### src/rtl/PECfg.sv
// rtl/PECfg.sv - PE configuration package: pixel sender state, config bundle, FIFO depth
package PECfg;
  localparam int PConfDWd      = 8;
  localparam int PGbAWd        = 12;
  localparam int SendFifoDepth = 2;

  typedef enum logic [1:0] {IDLE, RUN, DRAIN} SendState;

  typedef struct packed {
    logic [PGbAWd-1:0]   base;
    logic [PGbAWd-1:0]   chstride;
    logic [PConfDWd-1:0] pch;
    logic [PConfDWd-1:0] cols;
    logic [PConfDWd-1:0] xb;
  } SendConf;
endpackage

### src/rtl/pix_skid_fifo.sv
// rtl/pix_skid_fifo.sv - 2-entry skid FIFO with occupancy count; head is registered
module pix_skid_fifo
  import PECfg::*;
#(
  parameter int W = 17
) (
  input  logic         i_clk,
  input  logic         i_rstn,
  input  logic         i_push,
  input  logic [W-1:0] i_data,
  input  logic         i_pop,
  output logic [W-1:0] o_data,
  output logic         o_valid,
  output logic [1:0]   o_count
);
  logic [W-1:0] r_mem [SendFifoDepth];
  logic         r_wptr;
  logic         r_rptr;
  logic [1:0]   r_count;

  always_ff @(posedge i_clk or negedge i_rstn) begin
    if (!i_rstn) begin
      for (int i = 0; i < SendFifoDepth; i++) r_mem[i] <= '0;
      r_wptr  <= 1'b0;
      r_rptr  <= 1'b0;
      r_count <= 2'd0;
    end else begin
      if (i_push) begin
        r_mem[r_wptr] <= i_data;
        r_wptr        <= ~r_wptr;
      end
      if (i_pop) r_rptr <= ~r_rptr;
      r_count <= r_count + {1'b0, i_push} - {1'b0, i_pop};
    end
  end

  assign o_data  = r_mem[r_rptr];
  assign o_valid = (r_count != 2'd0);
  assign o_count = r_count;
endmodule

### src/rtl/pe_pix_sender.sv
// rtl/pe_pix_sender.sv - streams one channel-major tile from the global buffer into a PE pixel port
module pe_pix_sender
  import PECfg::*;
#(
  parameter int DWD = 16,
  parameter int AWD = 12,
  parameter int CWD = 8
) (
  input  logic           i_clk,
  input  logic           i_rstn,
  input  logic           i_start,
  input  logic [AWD-1:0] i_base,
  input  logic [AWD-1:0] i_conf_chstride,
  input  logic [CWD-1:0] i_conf_pch,
  input  logic [CWD-1:0] i_conf_cols,
  input  logic [CWD-1:0] i_conf_xb,
  output logic           o_busy,
  output logic           o_done,
  output logic           o_buf_read,
  output logic [AWD-1:0] o_buf_raddr,
  input  logic [DWD-1:0] i_buf_rdata,
  output logic [DWD-1:0] o_pix,
  output logic           o_pix_rdy,
  output logic           o_pix_last,
  input  logic           i_pix_ack
);
  localparam logic [CWD-1:0] C_ONE = CWD'(1);
  localparam logic [AWD-1:0] A_ONE = AWD'(1);

  SendState       r_state, w_state_nxt;
  SendConf        r_conf;
  logic [CWD-1:0] r_b, r_ch, r_col;
  logic [AWD-1:0] r_colbase, r_chbase, r_addr;
  logic           r_inflight, r_inflight_last, r_done;

  logic           w_pop, w_zero, w_issue, w_last_issue;
  logic           w_b_end, w_ch_end, w_col_end;
  logic [1:0]     w_count;
  logic           w_fifo_valid;
  logic [DWD:0]   w_head;
  logic [AWD-1:0] w_next_ch, w_next_col;

  assign w_pop        = o_pix_rdy & i_pix_ack;
  assign w_zero       = (i_conf_pch == '0) || (i_conf_cols == '0) || (i_conf_xb == '0);
  assign w_b_end      = (r_b   == r_conf.xb   - C_ONE);
  assign w_ch_end     = (r_ch  == r_conf.pch  - C_ONE);
  assign w_col_end    = (r_col == r_conf.cols - C_ONE);
  assign w_next_ch    = r_chbase + r_conf.chstride;
  assign w_next_col   = r_colbase + AWD'(r_conf.xb);
  // Occupancy plus the in-flight word, net of this cycle's pop, must leave room for one more.
  assign w_issue      = (r_state == RUN) &&
                        (({1'b0, w_count} + {2'b0, r_inflight} - {2'b0, w_pop}) < 3'd2);
  assign w_last_issue = w_issue && w_b_end && w_ch_end && w_col_end;

  always_ff @(posedge i_clk or negedge i_rstn) begin
    if (!i_rstn) r_state <= IDLE;
    else         r_state <= w_state_nxt;
  end

  always_comb begin
    w_state_nxt = r_state;
    case (r_state)
      IDLE:    if (i_start && !w_zero) w_state_nxt = RUN;
      RUN:     if (w_last_issue) w_state_nxt = DRAIN;
      DRAIN:   if (w_pop && o_pix_last) w_state_nxt = IDLE;
      default: w_state_nxt = IDLE;
    endcase
  end

  always_ff @(posedge i_clk or negedge i_rstn) begin
    if (!i_rstn) begin
      r_conf          <= '0;
      r_b             <= '0;
      r_ch            <= '0;
      r_col           <= '0;
      r_colbase       <= '0;
      r_chbase        <= '0;
      r_addr          <= '0;
      r_inflight      <= 1'b0;
      r_inflight_last <= 1'b0;
      r_done          <= 1'b0;
    end else begin
      r_inflight      <= w_issue;
      r_inflight_last <= w_last_issue;
      r_done          <= ((r_state == IDLE) && i_start && w_zero) ||
                         ((r_state == DRAIN) && w_pop && o_pix_last);
      if ((r_state == IDLE) && i_start) begin
        r_conf    <= '{base: i_base, chstride: i_conf_chstride, pch: i_conf_pch,
                       cols: i_conf_cols, xb: i_conf_xb};
        r_b       <= '0;
        r_ch      <= '0;
        r_col     <= '0;
        r_colbase <= i_base;
        r_chbase  <= i_base;
        r_addr    <= i_base;
      end else if (w_issue) begin
        if (!w_b_end) begin
          r_b    <= r_b + C_ONE;
          r_addr <= r_addr + A_ONE;
        end else if (!w_ch_end) begin
          r_b      <= '0;
          r_ch     <= r_ch + C_ONE;
          r_chbase <= w_next_ch;
          r_addr   <= w_next_ch;
        end else begin
          r_b       <= '0;
          r_ch      <= '0;
          r_col     <= r_col + C_ONE;
          r_colbase <= w_next_col;
          r_chbase  <= w_next_col;
          r_addr    <= w_next_col;
        end
      end
    end
  end

  pix_skid_fifo #(.W(DWD + 1)) u_fifo (
    .i_clk   (i_clk),
    .i_rstn  (i_rstn),
    .i_push  (r_inflight),
    .i_data  ({r_inflight_last, i_buf_rdata}),
    .i_pop   (w_pop),
    .o_data  (w_head),
    .o_valid (w_fifo_valid),
    .o_count (w_count)
  );

  assign o_busy      = (r_state != IDLE);
  assign o_done      = r_done;
  assign o_buf_read  = w_issue;
  assign o_buf_raddr = r_addr;
  assign o_pix       = w_head[DWD-1:0];
  assign o_pix_rdy   = w_fifo_valid;
  assign o_pix_last  = w_fifo_valid & w_head[DWD];
endmodule

### config.mk
export PLATFORM = ihp-sg13g2
export DESIGN_NAME = pe_pix_sender
export DESIGN_NICKNAME = d
export VERILOG_FILES = /design/src/rtl/PECfg.sv /design/src/rtl/pix_skid_fifo.sv /design/src/rtl/pe_pix_sender.sv
export SDC_FILE = /design/constraint.sdc
export NUM_CORES = 1
export LEC_CHECK = 0
export BUFFER_PORTS_ARGS = -buffer_cell sg13g2_buf_1
export CAP_MARGIN = 15
export CORE_ASPECT_RATIO = 1.2
export CORE_MARGIN = 24
export CORE_UTILIZATION = 55
export DETAILED_ROUTE_END_ITERATION = 8
export PLACE_DENSITY = 0.77
export SKIP_LAST_GASP = 1
export SLEW_MARGIN = 10
export SYNTH_ARGS = -nofsm -noshare
export SYNTH_HDL_FRONTEND = slang
export SYNTH_HIERARCHICAL = 1
export SYNTH_SLANG_ARGS = --single-unit
### constraint.sdc
create_clock -name i_clk -period 2.5 [get_ports i_clk]
set_input_delay 0.25 -clock i_clk [delete_from_list [all_inputs] [get_ports i_clk]]
set_output_delay 0.25 -clock i_clk [all_outputs]
set_load 0.03 [all_outputs]
# Yosys cells after proc, flatten, opt, wreduce, memory -nomap -nowiden
# Cells that the tools add are included.
# W data, S select, Z words.
# totals
regBits	139
inputBits	68
word_cells	109
# classes
addsub	13
n_lt_le_gt_ge	4
n_eq_ne	8
mux	32
bitwise	6
reduce_logical	27
# ops
cell	count
$mux W12	11
$mux W8	11
$mux W17	4
$bwmux W34	1
$add A8 B1 Y8 const B	3
$eq A8 B8 Y1	3
$logic_not A8 Y1	3
$sub A8 B1 Y8 const B	3
$demux W17 S1	1
$add A12 B1 Y12 const B	1
$add A12 B12 Y12	1
$add A12 B8 Y12	1
$logic_and A1 B1 Y1	11
$reduce_bool A2 Y1	5
$mux W2	3
$ne A2 B2 Y1 const B	3
$pmux W2 S3	1
$reduce_and A3 Y1	2
$ge A2 B2 Y1 const B	2
$not A1 Y2	2
$add A2 B1 Y3	1
$logic_or A1 B1 Y1	3
$lt A3 B2 Y1 const B	1
$sub A3 B1 Y3	1
other kinds (10)	12

# Logic depth before layout (Yosys ltp)
# Gate-level depths: netlist of the first run.
# logic_depth
word_depth	10
depth_mapped	14
depth_no_buf	12

# Modules after synthesis
# Netlist of the first run, hierarchy kept.
# by_module_without_submodules
mod	instances	cells_per_inst	area_each_um2	seq_area_each_um2
pe_pix_sender	1	779	11880.0	4947.9
pix_skid_fifo	1	106	3080.9	1861.6

# Least setup slack after synthesis of the first run
# Ideal clock, no wire load.
# synth_timing
path_kind	register to register
from	reg u_fifo.r_count[0], in the netlist u_fifo/o_count[0]
to	reg r_addr[6], in the netlist o_buf_raddr[6]
setup_time_ns	0.117
t_arrival_ns	1.768
t_required_ns	2.383
path_slack_ns	0.614
path_stages_with_launch	14
path_buffers	2
synth_period_minus_slack_ns	1.886
cell_sequence	dfrbpq_1 > or2_1 > nand2_1 > or4_1 > nand4_1 > a21oi_1 > buf_2 > nand2_2 > inv_1 > and4_1 > buf_2 > and4_1 > a221oi_1 > and3_1
# synth_between
elab_chain_cells	6
# synth_lines
element	line_no	source
start: declaration	pix_skid_fifo.sv:19	logic [1:0] r_count;
start signal: assignment	pix_skid_fifo.sv:33	r_count <= r_count + {1'b0, i_push} - {1'b0, i_pop};
$reduce_bool A2 Y1	pix_skid_fifo.sv:38	assign o_valid = (r_count != 2'd0);
via o_pix_rdy	pe_pix_sender.sv:23	output logic o_pix_rdy,
$and A1 B1 Y1	pe_pix_sender.sv:43	assign w_pop = o_pix_rdy & i_pix_ack;
$sub A3 B1 Y3	pe_pix_sender.sv:52	(({1'b0, w_count} + {2'b0, r_inflight} - {2'b0, w_pop}) < 3'd2);
$lt A3 B2 Y1	pe_pix_sender.sv:52	
$logic_and A1 B1 Y1	pe_pix_sender.sv:51	assign w_issue = (r_state == RUN) &&
via o_buf_read	pe_pix_sender.sv:19	output logic o_buf_read,
$reduce_bool A2 Y1 (no source line)	--	
end signal: assignment	pe_pix_sender.sv:95	r_addr <= i_base;
end signal: assignment	pe_pix_sender.sv:99	r_addr <= r_addr + A_ONE;
end signal: assignment	pe_pix_sender.sv:104	r_addr <= w_next_ch;
end: declaration	pe_pix_sender.sv:33	logic [AWD-1:0] r_colbase, r_chbase, r_addr;
# The timed path passes the listed nets, and every way through them passes these cells.
# A chain may end at the register's enable or synchronous reset.

# Worst setup path after layout of the first run
# layout_timing
from	reg r_conf[2] (netlist name)
to	reg r_colbase[5]
# layout_between
elab_chain_cells	5
# layout_lines
element	line_no	source
start: declaration	pe_pix_sender.sv:31	SendConf r_conf;
start signal: assignment	pe_pix_sender.sv:88	r_conf <= '{base: i_base, chstride: i_conf_chstride, pch: i_conf_pch,
$add A12 B8 Y12	pe_pix_sender.sv:49	assign w_next_col = r_colbase + AWD'(r_conf.xb);
$mux W12	pe_pix_sender.sv:100	end else if (!w_ch_end) begin
$mux W12	pe_pix_sender.sv:97	if (!w_b_end) begin
$mux W12	pe_pix_sender.sv:96	end else if (w_issue) begin
$mux W12	pe_pix_sender.sv:87	if ((r_state == IDLE) && i_start) begin
end signal: assignment	pe_pix_sender.sv:93	r_colbase <= i_base;
end signal: assignment	pe_pix_sender.sv:109	r_colbase <= w_next_col;
end: declaration	pe_pix_sender.sv:33	
# Parallel ways exist; a longest one is shown, timed or not. The select of a mux whose other input is x is not followed.

==> metrics.md, run 1 <==
| Metric | Value |
|---|---|
| Crit path DAT | `2.38 ns` |
| Clock buffer depth | `3` |
| FF-to-FF Start | `r_conf[2]` |
| Drt pass-1 iters | `5` |
| Hold_buf cts | `0` |
| RR Endpoint | `r_colbase[5]` |
| Global-route wire length before repair | `46900 um` |
| IO Pins | `101` |
| Crit. End Element | `flip-flop` |
| Antenna-violating nets left | `0` |
| CP Max Fanout | `8` |
| Hold crit path type | `in2reg` |
| Chip Height | `about 230 um` |
| Switching power | `3.25 mW` |
| Num CTS Buffers | `49` |
| Via Count | `6942` |
| Metal2 WL | `15100 um` |
| Number of H-tree levels | `5` |
| Site Rows | `47` |
| Total Routed Length | `slightly above 30000 um` |
| Hold Startpoint | `i_conf_chstride[5]` |
| Switching share of total power | `0.300` |
| Net Count, Synth | `953` |
| Max-slew headroom | `0.828` |
| Tmin final | `between 2 and 2.5 ns` |
| Wire length per cell | `28.8 um` |
| Layout cell share with drive strength beyond 1 | `0.0697` |
| Hold WS | `0.0513 ns` |
| CP Data Required Time | `2.74 ns` |
| Final Skew | `0.00900 ns` |
| CP Launch Type | `flip-flop` |
| Final setup violation count | `0` |
| Synth top area cells | `dfrbpq_1 46%, mux2_1 9.9%, o21ai_1 4.3%` |
| Yosys reg bits | `139` |
| Mapped cell area | `about 0.015 mm2` |
| Synth cell types | `37` |
| Worst vdd ir | `6870 uV` |
| N_taps | `0` |
| Post-Synthesis Cells | `885` |
| Failing checks | `max-fanout violations` |
| MaxCap Viol Count | `0` |
| Metal3 Wirelength | `13800 um` |
| Antenna Cells | `0` |
| GPL Wtd Cong | `0.549` |
| Power Density | `roughly 640 mW/mm2` |
| Synth Warn # | `4` |
| Total gr overflow | `0` |
| Reg clk slew, reported paths | `0.03 ns` |
| Max-fanout violation count | `1` |
| Pin count of the biggest net entering global routing | `17` |
| Die width | `~200 um` |
| Largest area contributor in the netlist | `dfrbpq_1` |
| Worst reg2reg path depth | `10` |
| Fmax | `between 0.4 and 0.5 GHz` |
| Area of the core | `0.0267 mm2` |
| Vias in the first global route | `7053` |
| # port buffers | `100` |
| Avg Cell Area, Syn | `roughly 17 um2` |
| DR WL Metal4 | `1360 um` |
| Post_cts resized | `0` |
| Endpoint, Worst Hold | `r_conf[29]` |
| Int Pwr | `7.59 mW` |
| Clock network power share | `0.252` |
| Top-area cell type share of the netlist area | `0.455` |
| Initial core utilization | `0.561` |
| Standby leakage power | `725 nW` |
| Setup CP Type | `reg2reg` |
| Synth Flop Type | `dfrbpq_1` |
| WHS Path Cells | `3` |
| Flop-to-flop setup slack | `0.36 ns` |
| Starting DRT DRC Count | `458` |
| Vias/cell | `6.63` |
| Total negative slack | `0 ns` |
| Comb power frac | `0.312` |
| Hpwl dp | `around 23000 um` |
| All-layer global routing usage | `0.0895` |
| Flop pwr share | `0.436` |
| Full die area | `around 0.045 mm2` |
| Worst-Margin Slew | `approximately 0.43 ns` |
| Status | `complete, but fails checks` |
| DRC | `0` |
| Post-CTS Setup Inserts | `0` |
| Clock Sinks | `about 140` |
| Worst-skew pair later-pin latency | `0.37 ns` |
| Initial antenna violation count | `0` |
| CTS tree | `done` |
| Final hold viol count | `0` |
| Synthesis-to-layout area growth | `13.9%` |
| Final cycle utilization of the critical path | `0.855` |
| Nets | `1106` |
| Post-synthesis sequential area ratio | `0.455` |
| RSZ-0062 raised after global routing | `no` |
| Clock Root Buffer | `buf_8` |
| Slew Viols, Final | `0` |
## layer usage
layer,track usage,vias up,part of all wire
Metal4,0,0,0.045
Metal5,0,-,0
Metal2,0.222,3203,0.50
Metal1,-,3519,-
Metal3,0.144,220,0.46
## power groups by stage
| stage | sequential [mW] | combinational, mW | clock (mW) |
|---|---|---|---|
| after floorplan | 4.55 | 2.78 | 0 |
| after CTS | 4.72 | 3.39 | 2.75 |
| after global placement | 4.70 | 3.28 | 0 |
| after detailed placement | 4.74 | 3.33 | 0 |
| after global routing | 4.81 | 3.70 | 2.86 |
| final | 4.73 | 3.38 | 2.73 |
## how the worst max path moves through the flow
stage                      start              to  slack, ns  depth (start not counted)
3_5_place_dp          r_conf[18]   r_colbase[11]       0.40                         10
4_1_cts               r_conf[18]   r_colbase[11]       0.38                         10
6_report               r_conf[2]    r_colbase[5]       0.36                         10
3_3_place_gp          r_conf[17]    r_colbase[5]       0.43                         10
5_1_grt               r_conf[18]   r_colbase[11]       0.16                         10
2_1_floorplan  u_fifo/o_count[0]  o_buf_raddr[6]       0.61                         13
## cell families after synthesis
| logic type | synth area share |
|---|---|
| muxes | 0.109 |
| and+or+nand+nor | 0.182 |
| xor gates and xnor gates | 0.0737 |
| buffers and inverters | 0.0577 |
| AOI/OAI and AO/OA | 0.122 |
| DFF | 0.455 |
## synthesized netlist by cell type (7+ instances only)
cell      instances
dfrbpq_1        139
mux2_1           82
o21ai_1          71
nand2_1          66
a21oi_1          62
nor2_1           57
xnor2_1          43
buf_1            37
inv_1            37
xor2_1           33
nor3_1           26
nand3_1          25
nand2b_1         24
nor4_1           19
a22oi_1          17
and2_1           17
a221oi_1         16
a21o_1           14
or2_1            11
nor2b_1          10
nand3b_1          9
nand4_1           9
buf_2             8
buf_8             8
mux2_2            7
## sequential cells by signal, summed over array words and instances, names as in the netlist, 2 cells and up
name,flops
o_buf_raddr,12
r_b,8
r_ch,8
r_chbase,12
r_col,8
r_colbase,12
r_conf,36
r_state,2
u_fifo/o_count,2
u_fifo/r_mem,34
## through the flow
| stage | setup slack [ns] | cell area, um2 | util | std cells | power [mW] |
|---|---|---|---|---|---|
| floorplan | 0.614 | 15000 | - | 885 | 7.33 |
| global placement | 0.425 | 15500 | 0.580 | 987 | 7.99 |
| detailed placement | 0.401 | 15500 | 0.580 | 987 | 8.07 |
| CTS | 0.379 | 17000 | 0.639 | 1047 | 10.9 |
| global route | 0.159 | 17000 | 0.639 | 1047 | 11.4 |
| finish | 0.363 | 17000 | 0.639 | 1047 | 10.8 |
## final cells by class
cell class	instances	area (um2)
Multi-Input combinational cell	649	7290
Timing Repair Buffer	162	1180
Fill cell	1279	9650
Clock inverter	11	59.9
Clock buffer	49	1500
Inverter	37	201
Sequential cell	139	6810
## layout by cell type (no fill, tap or decap), drive strengths merged, types with 24 or more instances in the layout
cell      n
dfrbpq  139
nor2     60
buf     211
mux2     89
o21ai    71
xnor2    43
nand2    70
nand2b   24
xor2     33
nor3     30
nand3    25
inv      48
a21oi    64
## critical path, cell delays in order, from the launching register on
cell,delay [ns]
dfrbpq_1,0.25
nor3_2,0.24
a21o_1,0.18
a21oi_1,0.07
a221oi_1,0.25
a21oi_2,0.23
nand2b_1,0.25
nor3_2,0.15
buf_1,0.22
nand3_1,0.12
nand4_1,0.06
(Power assumes the default switching activity.)
==> inputs of run 2 (changes only) <==
- MAX_ROUTING_LAYER: unset -> Metal4
==> metrics.md, run 2 (same netlist as run 1, synthesis figures left out) <==
| Metric | Value |
|---|---|
| Max-fanout violation count | `1 (unchanged)` |
| CTS tree | `done (unchanged)` |
| Synthesis-to-layout area growth | `13.9% (unchanged)` |
| Status | `complete, but fails checks (unchanged)` |
| # port buffers | `100 (unchanged)` |
| Most used cell, CP | `nor3_2 (unchanged)` |
| IO Pins | `101 (unchanged)` |
| Chip Height | `229 um (unchanged)` |
| Pin count of the biggest net entering global routing | `17 (unchanged)` |
| Top reg by flops | `r_conf (unchanged)` |
| Post-CTS Setup Inserts | `0 (unchanged)` |
| Full die area | `0.0454 mm2 (unchanged)` |
| Commonest non-fill, non-tap cell in the layout | `buf_1 (unchanged)` |
| Vias in the first global route | `7099 (was 7053)` |
| Final hold viol count | `0 (unchanged)` |
| Worst-Margin Slew | `0.448 ns (was 0.430 ns)` |
| Clock buffer depth | `3 (unchanged)` |
| Final Skew | `0.00888 ns (was 0.00900 ns)` |
| Layout cell share with drive strength beyond 1 | `0.0697 (unchanged)` |
| Nets | `1106 (unchanged)` |
| Starting DRT DRC Count | `507 (was 458)` |
| Die width | `199 um (unchanged)` |
| Fill cells | `1279 (unchanged)` |
| Crit path max-delay family | `simple AND/OR/NAND/NOR gates (unchanged)` |
| RSZ-0062 raised after global routing | `no (unchanged)` |
| Hold WS | `0.0526 ns (was 0.0513 ns)` |
| FF/Latch Area | `0.00681 mm2 (unchanged)` |
| DRC | `0 (unchanged)` |
| Antenna-violating nets left | `0 (unchanged)` |
| Worst setup path end | `r_colbase[5] (unchanged)` |
| Vias/cell | `6.64 (was 6.63)` |
| Final setup violation count | `0 (unchanged)` |
| Reg clk slew, reported paths | `0.03 ns (about the same)` |
| Regs by FF count | `r_conf: 36 flops, u_fifo/r_mem: 34 flops (unchanged)` |
| CP Launch Type | `flip-flop (unchanged)` |
| GPL Wtd Cong | `0.684 (was 0.549)` |
| Setup CP Type | `reg2reg (unchanged)` |
| Finished Layout Cells | `1047 (unchanged)` |
| Crit. End Element | `flip-flop (unchanged)` |
| Post_cts resized | `0 (unchanged)` |
| Crit-path max cell delay | `0.25 ns (about the same)` |
| Wire length per cell | `28.8 um (about the same)` |
| Max FFs per register | `36 (unchanged)` |
| Antenna Cells | `0 (unchanged)` |
| CP Max Fanout | `8 (unchanged)` |
| Standby leakage power | `725 nW (unchanged)` |
| Commonest cells after routing, fill and taps aside | `160 x buf_1, 139 x dfrbpq_1, 82 x mux2_1, 71 x o21ai_1, 66 x nand2_1 (unchanged)` |
| Initial antenna violation count | `0 (unchanged)` |
| Hpwl dp | `23000 um (unchanged)` |
| Total gr overflow | `0 (unchanged)` |
| Power Density | `636 mW/mm2 (about the same)` |
| Fmax | `0.468 GHz (about the same)` |
| Final cycle utilization of the critical path | `0.854 (was 0.855)` |
| Area of the core | `0.0267 mm2 (unchanged)` |
| Worst reg2reg path depth | `10 (unchanged)` |
| Clock Sinks | `139 (unchanged)` |
| Slew Viols, Final | `0 (unchanged)` |
| Global-route wire length before repair | `47000 um (was 46900 um)` |
| Clock Root Buffer | `buf_8 (unchanged)` |
| Failing checks | `max-fanout violations (unchanged)` |
| Placed insts | `987 (unchanged)` |
| CP Cell Sequence | `nor3_2 -> a21o_1 -> a21oi_1 -> a221oi_1 -> a21oi_2 -> nand2b_1 -> nor3_2 -> buf_1 -> nand3_1 -> nand4_1 (unchanged)` |
| MaxCap Viol Count | `0 (unchanged)` |
| Worst vdd ir | `6860 uV (was 6870 uV)` |
| Tmin final | `2.14 ns (about the same)` |
| CP startpoint | `r_conf[2] (unchanged)` |
| WP buf/inv | `1 (unchanged)` |
| FF-to-FF Start | `r_conf[2] (unchanged)` |
| CP Data Required Time | `2.74 ns (about the same)` |
| Drt pass-1 iters | `5 (unchanged)` |
| Worst-skew pair later-pin latency | `0.37 ns (about the same)` |
| Number of H-tree levels | `5 (unchanged)` |
| Via Count | `6948 (was 6942)` |
| Total Routed Length | `30200 um (about the same)` |
| RR Endpoint | `r_colbase[5] (unchanged)` |
| Hold crit path type | `in2reg (unchanged)` |
| Total negative slack | `0 ns (unchanged)` |
| Num CTS Buffers | `49 (unchanged)` |
| N_taps | `0 (unchanged)` |
| Multi-input gate area | `0.00729 mm2 (unchanged)` |
| Flop-to-flop setup slack | `0.36 ns (about the same)` |
| Max-slew headroom | `0.821 (was 0.828)` |
| CP max stage cell | `dfrbpq_1 (unchanged)` |
| All-layer global routing usage | `0.124 (was 0.0895)` |
| Initial core utilization | `0.561 (unchanged)` |
| Site Rows | `47 (unchanged)` |
| Crit path DAT | `2.38 ns (about the same)` |
| Hold_buf cts | `0 (unchanged)` |
| Crit path depth | `10 (unchanged)` |
-- run 2: cell counts in the layout (fill, tap and decap cells not counted) --
No cell type changed its count.
-- run 2: through the flow --
| step | util | power (mW) | cell area [um2] | setup slack, ns |
|---|---|---|---|---|
| after floorplan | - | 7.33 | 15000 | 0.614 |
| after global placement | 0.580 | 7.99 | 15500 | 0.425 |
| after detailed placement | 0.580 | 8.07 | 15500 | 0.401 |
| after CTS | 0.639 | 10.9 | 17000 | 0.379 |
| after global routing | 0.639 | 11.4 | 17000 | 0.154 |
| final | 0.639 | 10.8 | 17000 | 0.364 |
-- run 2: how the worst min path moves through the flow --
stage                      to  slack [ns]  cells after the start                from
2_1_floorplan          o_done        0.27                      1          r_state[0]
3_3_place_gp   o_buf_raddr[4]        0.29                      2      o_buf_raddr[4]
5_1_grt            r_conf[17]        0.03                      3       i_conf_pch[1]
4_1_cts            r_conf[29]        0.04                      3  i_conf_chstride[5]
6_report           r_conf[29]        0.05                      3  i_conf_chstride[5]
3_5_place_dp   o_buf_raddr[4]        0.29                      2      o_buf_raddr[4]
-- run 2: power by group --
part | switching, mW | total (mW) | internal (mW)
clock | 0.822 | 2.73 | 1.91
combinational | 1.85 | 3.38 | 1.52
sequential | 0.568 | 4.73 | 4.16
total | 3.24 | 10.8 | 7.59
-- run 2: metal layers --
| layer | up-vias | track usage | routed length, um |
|---|---|---|---|
| Metal3 | 216 | 0.144 | 13800 |
| Metal1 | 3521 | - | - |
| Metal4 | 0 | 0 | 1350 |
| Metal5 | - | - | 0 |
| Metal2 | 3211 | 0.223 | 15000 |
-- run 2: worst min-delay path: stages --
cell and delay (ns):
buf_1 0.05, nand2_1 0.03, o21ai_1 0.04
-- run 2: area by class of cell --
cell class,count,share of cell area
clock buffer,49,0.0883
timing repair buffer,162,0.0692
clock inverter,11,0.00351
inverter,37,0.0118
sequential,139,0.400
multi-input combinational,649,0.428
==> inputs of run 3 (changes only) <==
- CORE_ASPECT_RATIO: 1.2 -> unset
- PLACE_DENSITY: 0.77 -> unset
- PLACE_DENSITY_LB_ADDON: unset -> 0.15
==> metrics.md, run 3 (same netlist as run 1, synthesis figures left out) <==
| Metric | Value |
|---|---|
| CP Launch Type | `flip-flop (unchanged)` |
| DRC | `0 (unchanged)` |
| All-layer global routing usage | `0.123 (was 0.124)` |
| Final setup violation count | `0 (unchanged)` |
| FF-to-FF Start | `u_fifo/o_count[0] (was r_conf[2])` |
| Crit. End Element | `flip-flop (unchanged)` |
| Post_cts resized | `0 (unchanged)` |
| Tmin final | `2.20 ns (was 2.14 ns)` |
| Metal3 Wirelength | `13200 um (was 13800 um)` |
| Final cycle utilization of the critical path | `0.879 (was 0.854)` |
| Crit-path max cell delay | `0.35 ns (was 0.25 ns)` |
| Die width | `213 um (was 199 um)` |
| Num CTS Buffers | `49 (unchanged)` |
| Number of H-tree levels | `5 (unchanged)` |
| Drt pass-1 iters | `5 (unchanged)` |
| # port buffers | `100 (unchanged)` |
| Worst-Margin Slew | `0.430 ns (was 0.448 ns)` |
| Initial antenna violation count | `0 (unchanged)` |
| Vias in the first global route | `7200 (was 7099)` |
| Antenna Cells | `0 (unchanged)` |
| Standby leakage power | `684 nW (was 725 nW)` |
| MaxCap Viol Count | `0 (unchanged)` |
| Hold Startpoint | `i_conf_chstride[5] (unchanged)` |
| Power Density | `633 mW/mm2 (was 636 mW/mm2)` |
| DR WL Metal4 | `1110 um (was 1350 um)` |
| RR Endpoint | `r_chbase[6] (was r_colbase[5])` |
| Wire length per cell | `28.5 um (was 28.8 um)` |
| CTS tree | `done (unchanged)` |
| Dpl ws | `0.343 ns (was 0.401 ns)` |
| Max FFs per register | `36 (unchanged)` |
| Vias/cell | `6.51 (was 6.64)` |
| Chip Height | `213 um (was 229 um)` |
| Commonest cells after routing, fill and taps aside | `163 x buf_1, 139 x dfrbpq_1, 82 x mux2_1, 71 x o21ai_1, 66 x nand2_1 (was 160 x buf_1, 139 x dfrbpq_1, 82 x mux2_1, 71 x o21ai_1, 66 x nand2_1)` |
| Hold crit path type | `in2reg (unchanged)` |
| Area after DPL | `0.0155 mm2 (about the same)` |
| Setup CP Type | `reg2reg (unchanged)` |
| Clock Sinks | `139 (unchanged)` |
| Metal2 WL | `15500 um (was 15000 um)` |
| Reg clk slew, reported paths | `0.02 ns (was 0.03 ns)` |
| Crit path DAT | `2.44 ns (was 2.38 ns)` |
| Total gr overflow | `0 (unchanged)` |
| Final Skew | `0.0168 ns (was 0.00888 ns)` |
| Finished Layout Cells | `1049 (was 1047)` |
| Pin count of the biggest net entering global routing | `17 (unchanged)` |
| CP Data Required Time | `2.75 ns (was 2.74 ns)` |
| Antenna-violating nets left | `0 (unchanged)` |
| WHS Path Cells | `3 (unchanged)` |
| Hpwl dp | `22900 um (was 23000 um)` |
| Via Count | `6826 (was 6948)` |
| Total Routed Length | `29900 um (was 30200 um)` |
| Post-CTS Setup Inserts | `0 (unchanged)` |
| Failing checks | `max-fanout violations (unchanged)` |
| Util after Layout | `0.653 (was 0.639)` |
| Top Layer Used | `Metal4 (unchanged)` |
| Worst-skew pair later-pin latency | `0.37 ns (about the same)` |
| Total negative slack | `0 ns (unchanged)` |
| CP Cell Sequence | `or2_1 -> nand2_1 -> or4_1 -> nand4_1 -> a21oi_1 -> nand2_2 -> inv_1 -> and4_1 -> and4_1 -> a221oi_1 -> o21ai_1 -> inv_1 (was nor3_2 -> a21o_1 -> a21oi_1 -> a221oi_1 -> a21oi_2 -> nand2b_1 -> nor3_2 -> buf_1 -> nand3_1 -> nand4_1)` |
| Site Rows | `42 (was 47)` |
| Clock buffer depth | `3 (unchanged)` |
| Starting DRT DRC Count | `447 (was 507)` |
| Worst reg2reg path depth | `12 (was 10)` |
| GPL Wtd Cong | `0.662 (was 0.684)` |
| Fmax | `0.455 GHz (was 0.468 GHz)` |
| Area of the core | `0.0261 mm2 (was 0.0267 mm2)` |
| Top reg by flops | `r_conf (unchanged)` |
| Nets | `1108 (was 1106)` |
| Final hold viol count | `0 (unchanged)` |
| N_taps | `0 (unchanged)` |
| Flop-to-flop setup slack | `0.30 ns (was 0.36 ns)` |
| IO Pins | `101 (unchanged)` |
| Hold_buf cts | `0 (unchanged)` |
| CP Max Fanout | `7 (was 8)` |
| Worst Setup Slack, final | `0.304 ns (was 0.364 ns)` |
| Status | `complete, but fails checks (unchanged)` |
| CP max stage cell | `a21oi_1 (was dfrbpq_1)` |
| RSZ-0062 raised after global routing | `no (unchanged)` |
| Final instance area | `0.0171 mm2 (was 0.0170 mm2)` |
| Synthesis-to-layout area growth | `14.0% (was 13.9%)` |
| Regs by FF count | `r_conf: 36 flops, u_fifo/r_mem: 34 flops (unchanged)` |
| Initial core utilization | `0.572 (was 0.561)` |
| Commonest non-fill, non-tap cell in the layout | `buf_1 (unchanged)` |
| Layout cell share with drive strength beyond 1 | `0.0686 (was 0.0697)` |
| Placed insts | `989 (was 987)` |
| Slew Viols, Final | `0 (unchanged)` |
| Max-fanout violation count | `1 (unchanged)` |
| Endpoint, Worst Hold | `r_conf[29] (unchanged)` |
| Max-slew headroom | `0.829 (was 0.821)` |
| Full die area | `0.0453 mm2 (was 0.0454 mm2)` |
| Clock Root Buffer | `buf_8 (unchanged)` |
| Worst vdd ir | `9280 uV (was 6860 uV)` |
| Global-route wire length before repair | `47400 um (was 47000 um)` |
==> run 3: changes by cell type in the layout (fill, tap and decap cells not counted) <==
cell   before  now
buf_1     160  163
buf_2       2    1
==> run 3: cell type report <==
cell class	instances	area [um2]
fill	1266	9080
multi-input combinational	649	7290
sequential	139	6810
clock buffer	49	1500
timing repair buffer	164	1190
inverter	37	201
clock inverter	11	59.9
==> run 3: power by group <==
part | internal, mW | switching (mW) | total (mW)
clock | 1.91 | 0.810 | 2.72
combinational | 1.52 | 1.82 | 3.35
sequential | 4.16 | 0.581 | 4.74
total | 7.59 | 3.22 | 10.8
==> run 3: worst max-delay path by stage <==
| stage | startpoint | end | slack, ns | cells past startpoint |
|---|---|---|---|---|
| 2_1_floorplan | u_fifo/o_count[0] | o_buf_raddr[6] | 0.61 | 13 |
| 3_3_place_gp | u_fifo/o_count[0] | o_buf_raddr[7] | 0.35 | 11 |
| 3_5_place_dp | u_fifo/o_count[0] | r_chbase[6] | 0.34 | 12 |
| 4_1_cts | u_fifo/o_count[0] | o_buf_read | 0.28 | 8 |
| 5_1_grt | u_fifo/o_count[0] | o_buf_raddr[7] | 0.09 | 11 |
| 6_report | u_fifo/o_count[0] | r_chbase[6] | 0.30 | 12 |
==> run 3: worst max-delay path: cells and delay by family, from the launching register on <==
family / cells / cell delay (ns)
compound gates: 3 / 0.48
buf+inv: 2 / 0.23
simple gates: 7 / 1.14
flops: 1 / 0.22
==> run 3: layer usage <==
metal | vias to the layer above | track usage
Metal5 | - | -
Metal2 | 3121 | 0.218
Metal1 | 3520 | -
Metal4 | 0 | 0.00426
Metal3 | 185 | 0.143
==> run 3: per-stage QoR <==
step	power (mW)	hold slack, ns
detailed placement	8.07	0.297
CTS	10.8	0.0169
global placement	8.02	0.291
global route	11.3	0.0272
finish	10.8	0.0335
floorplan	7.33	0.268
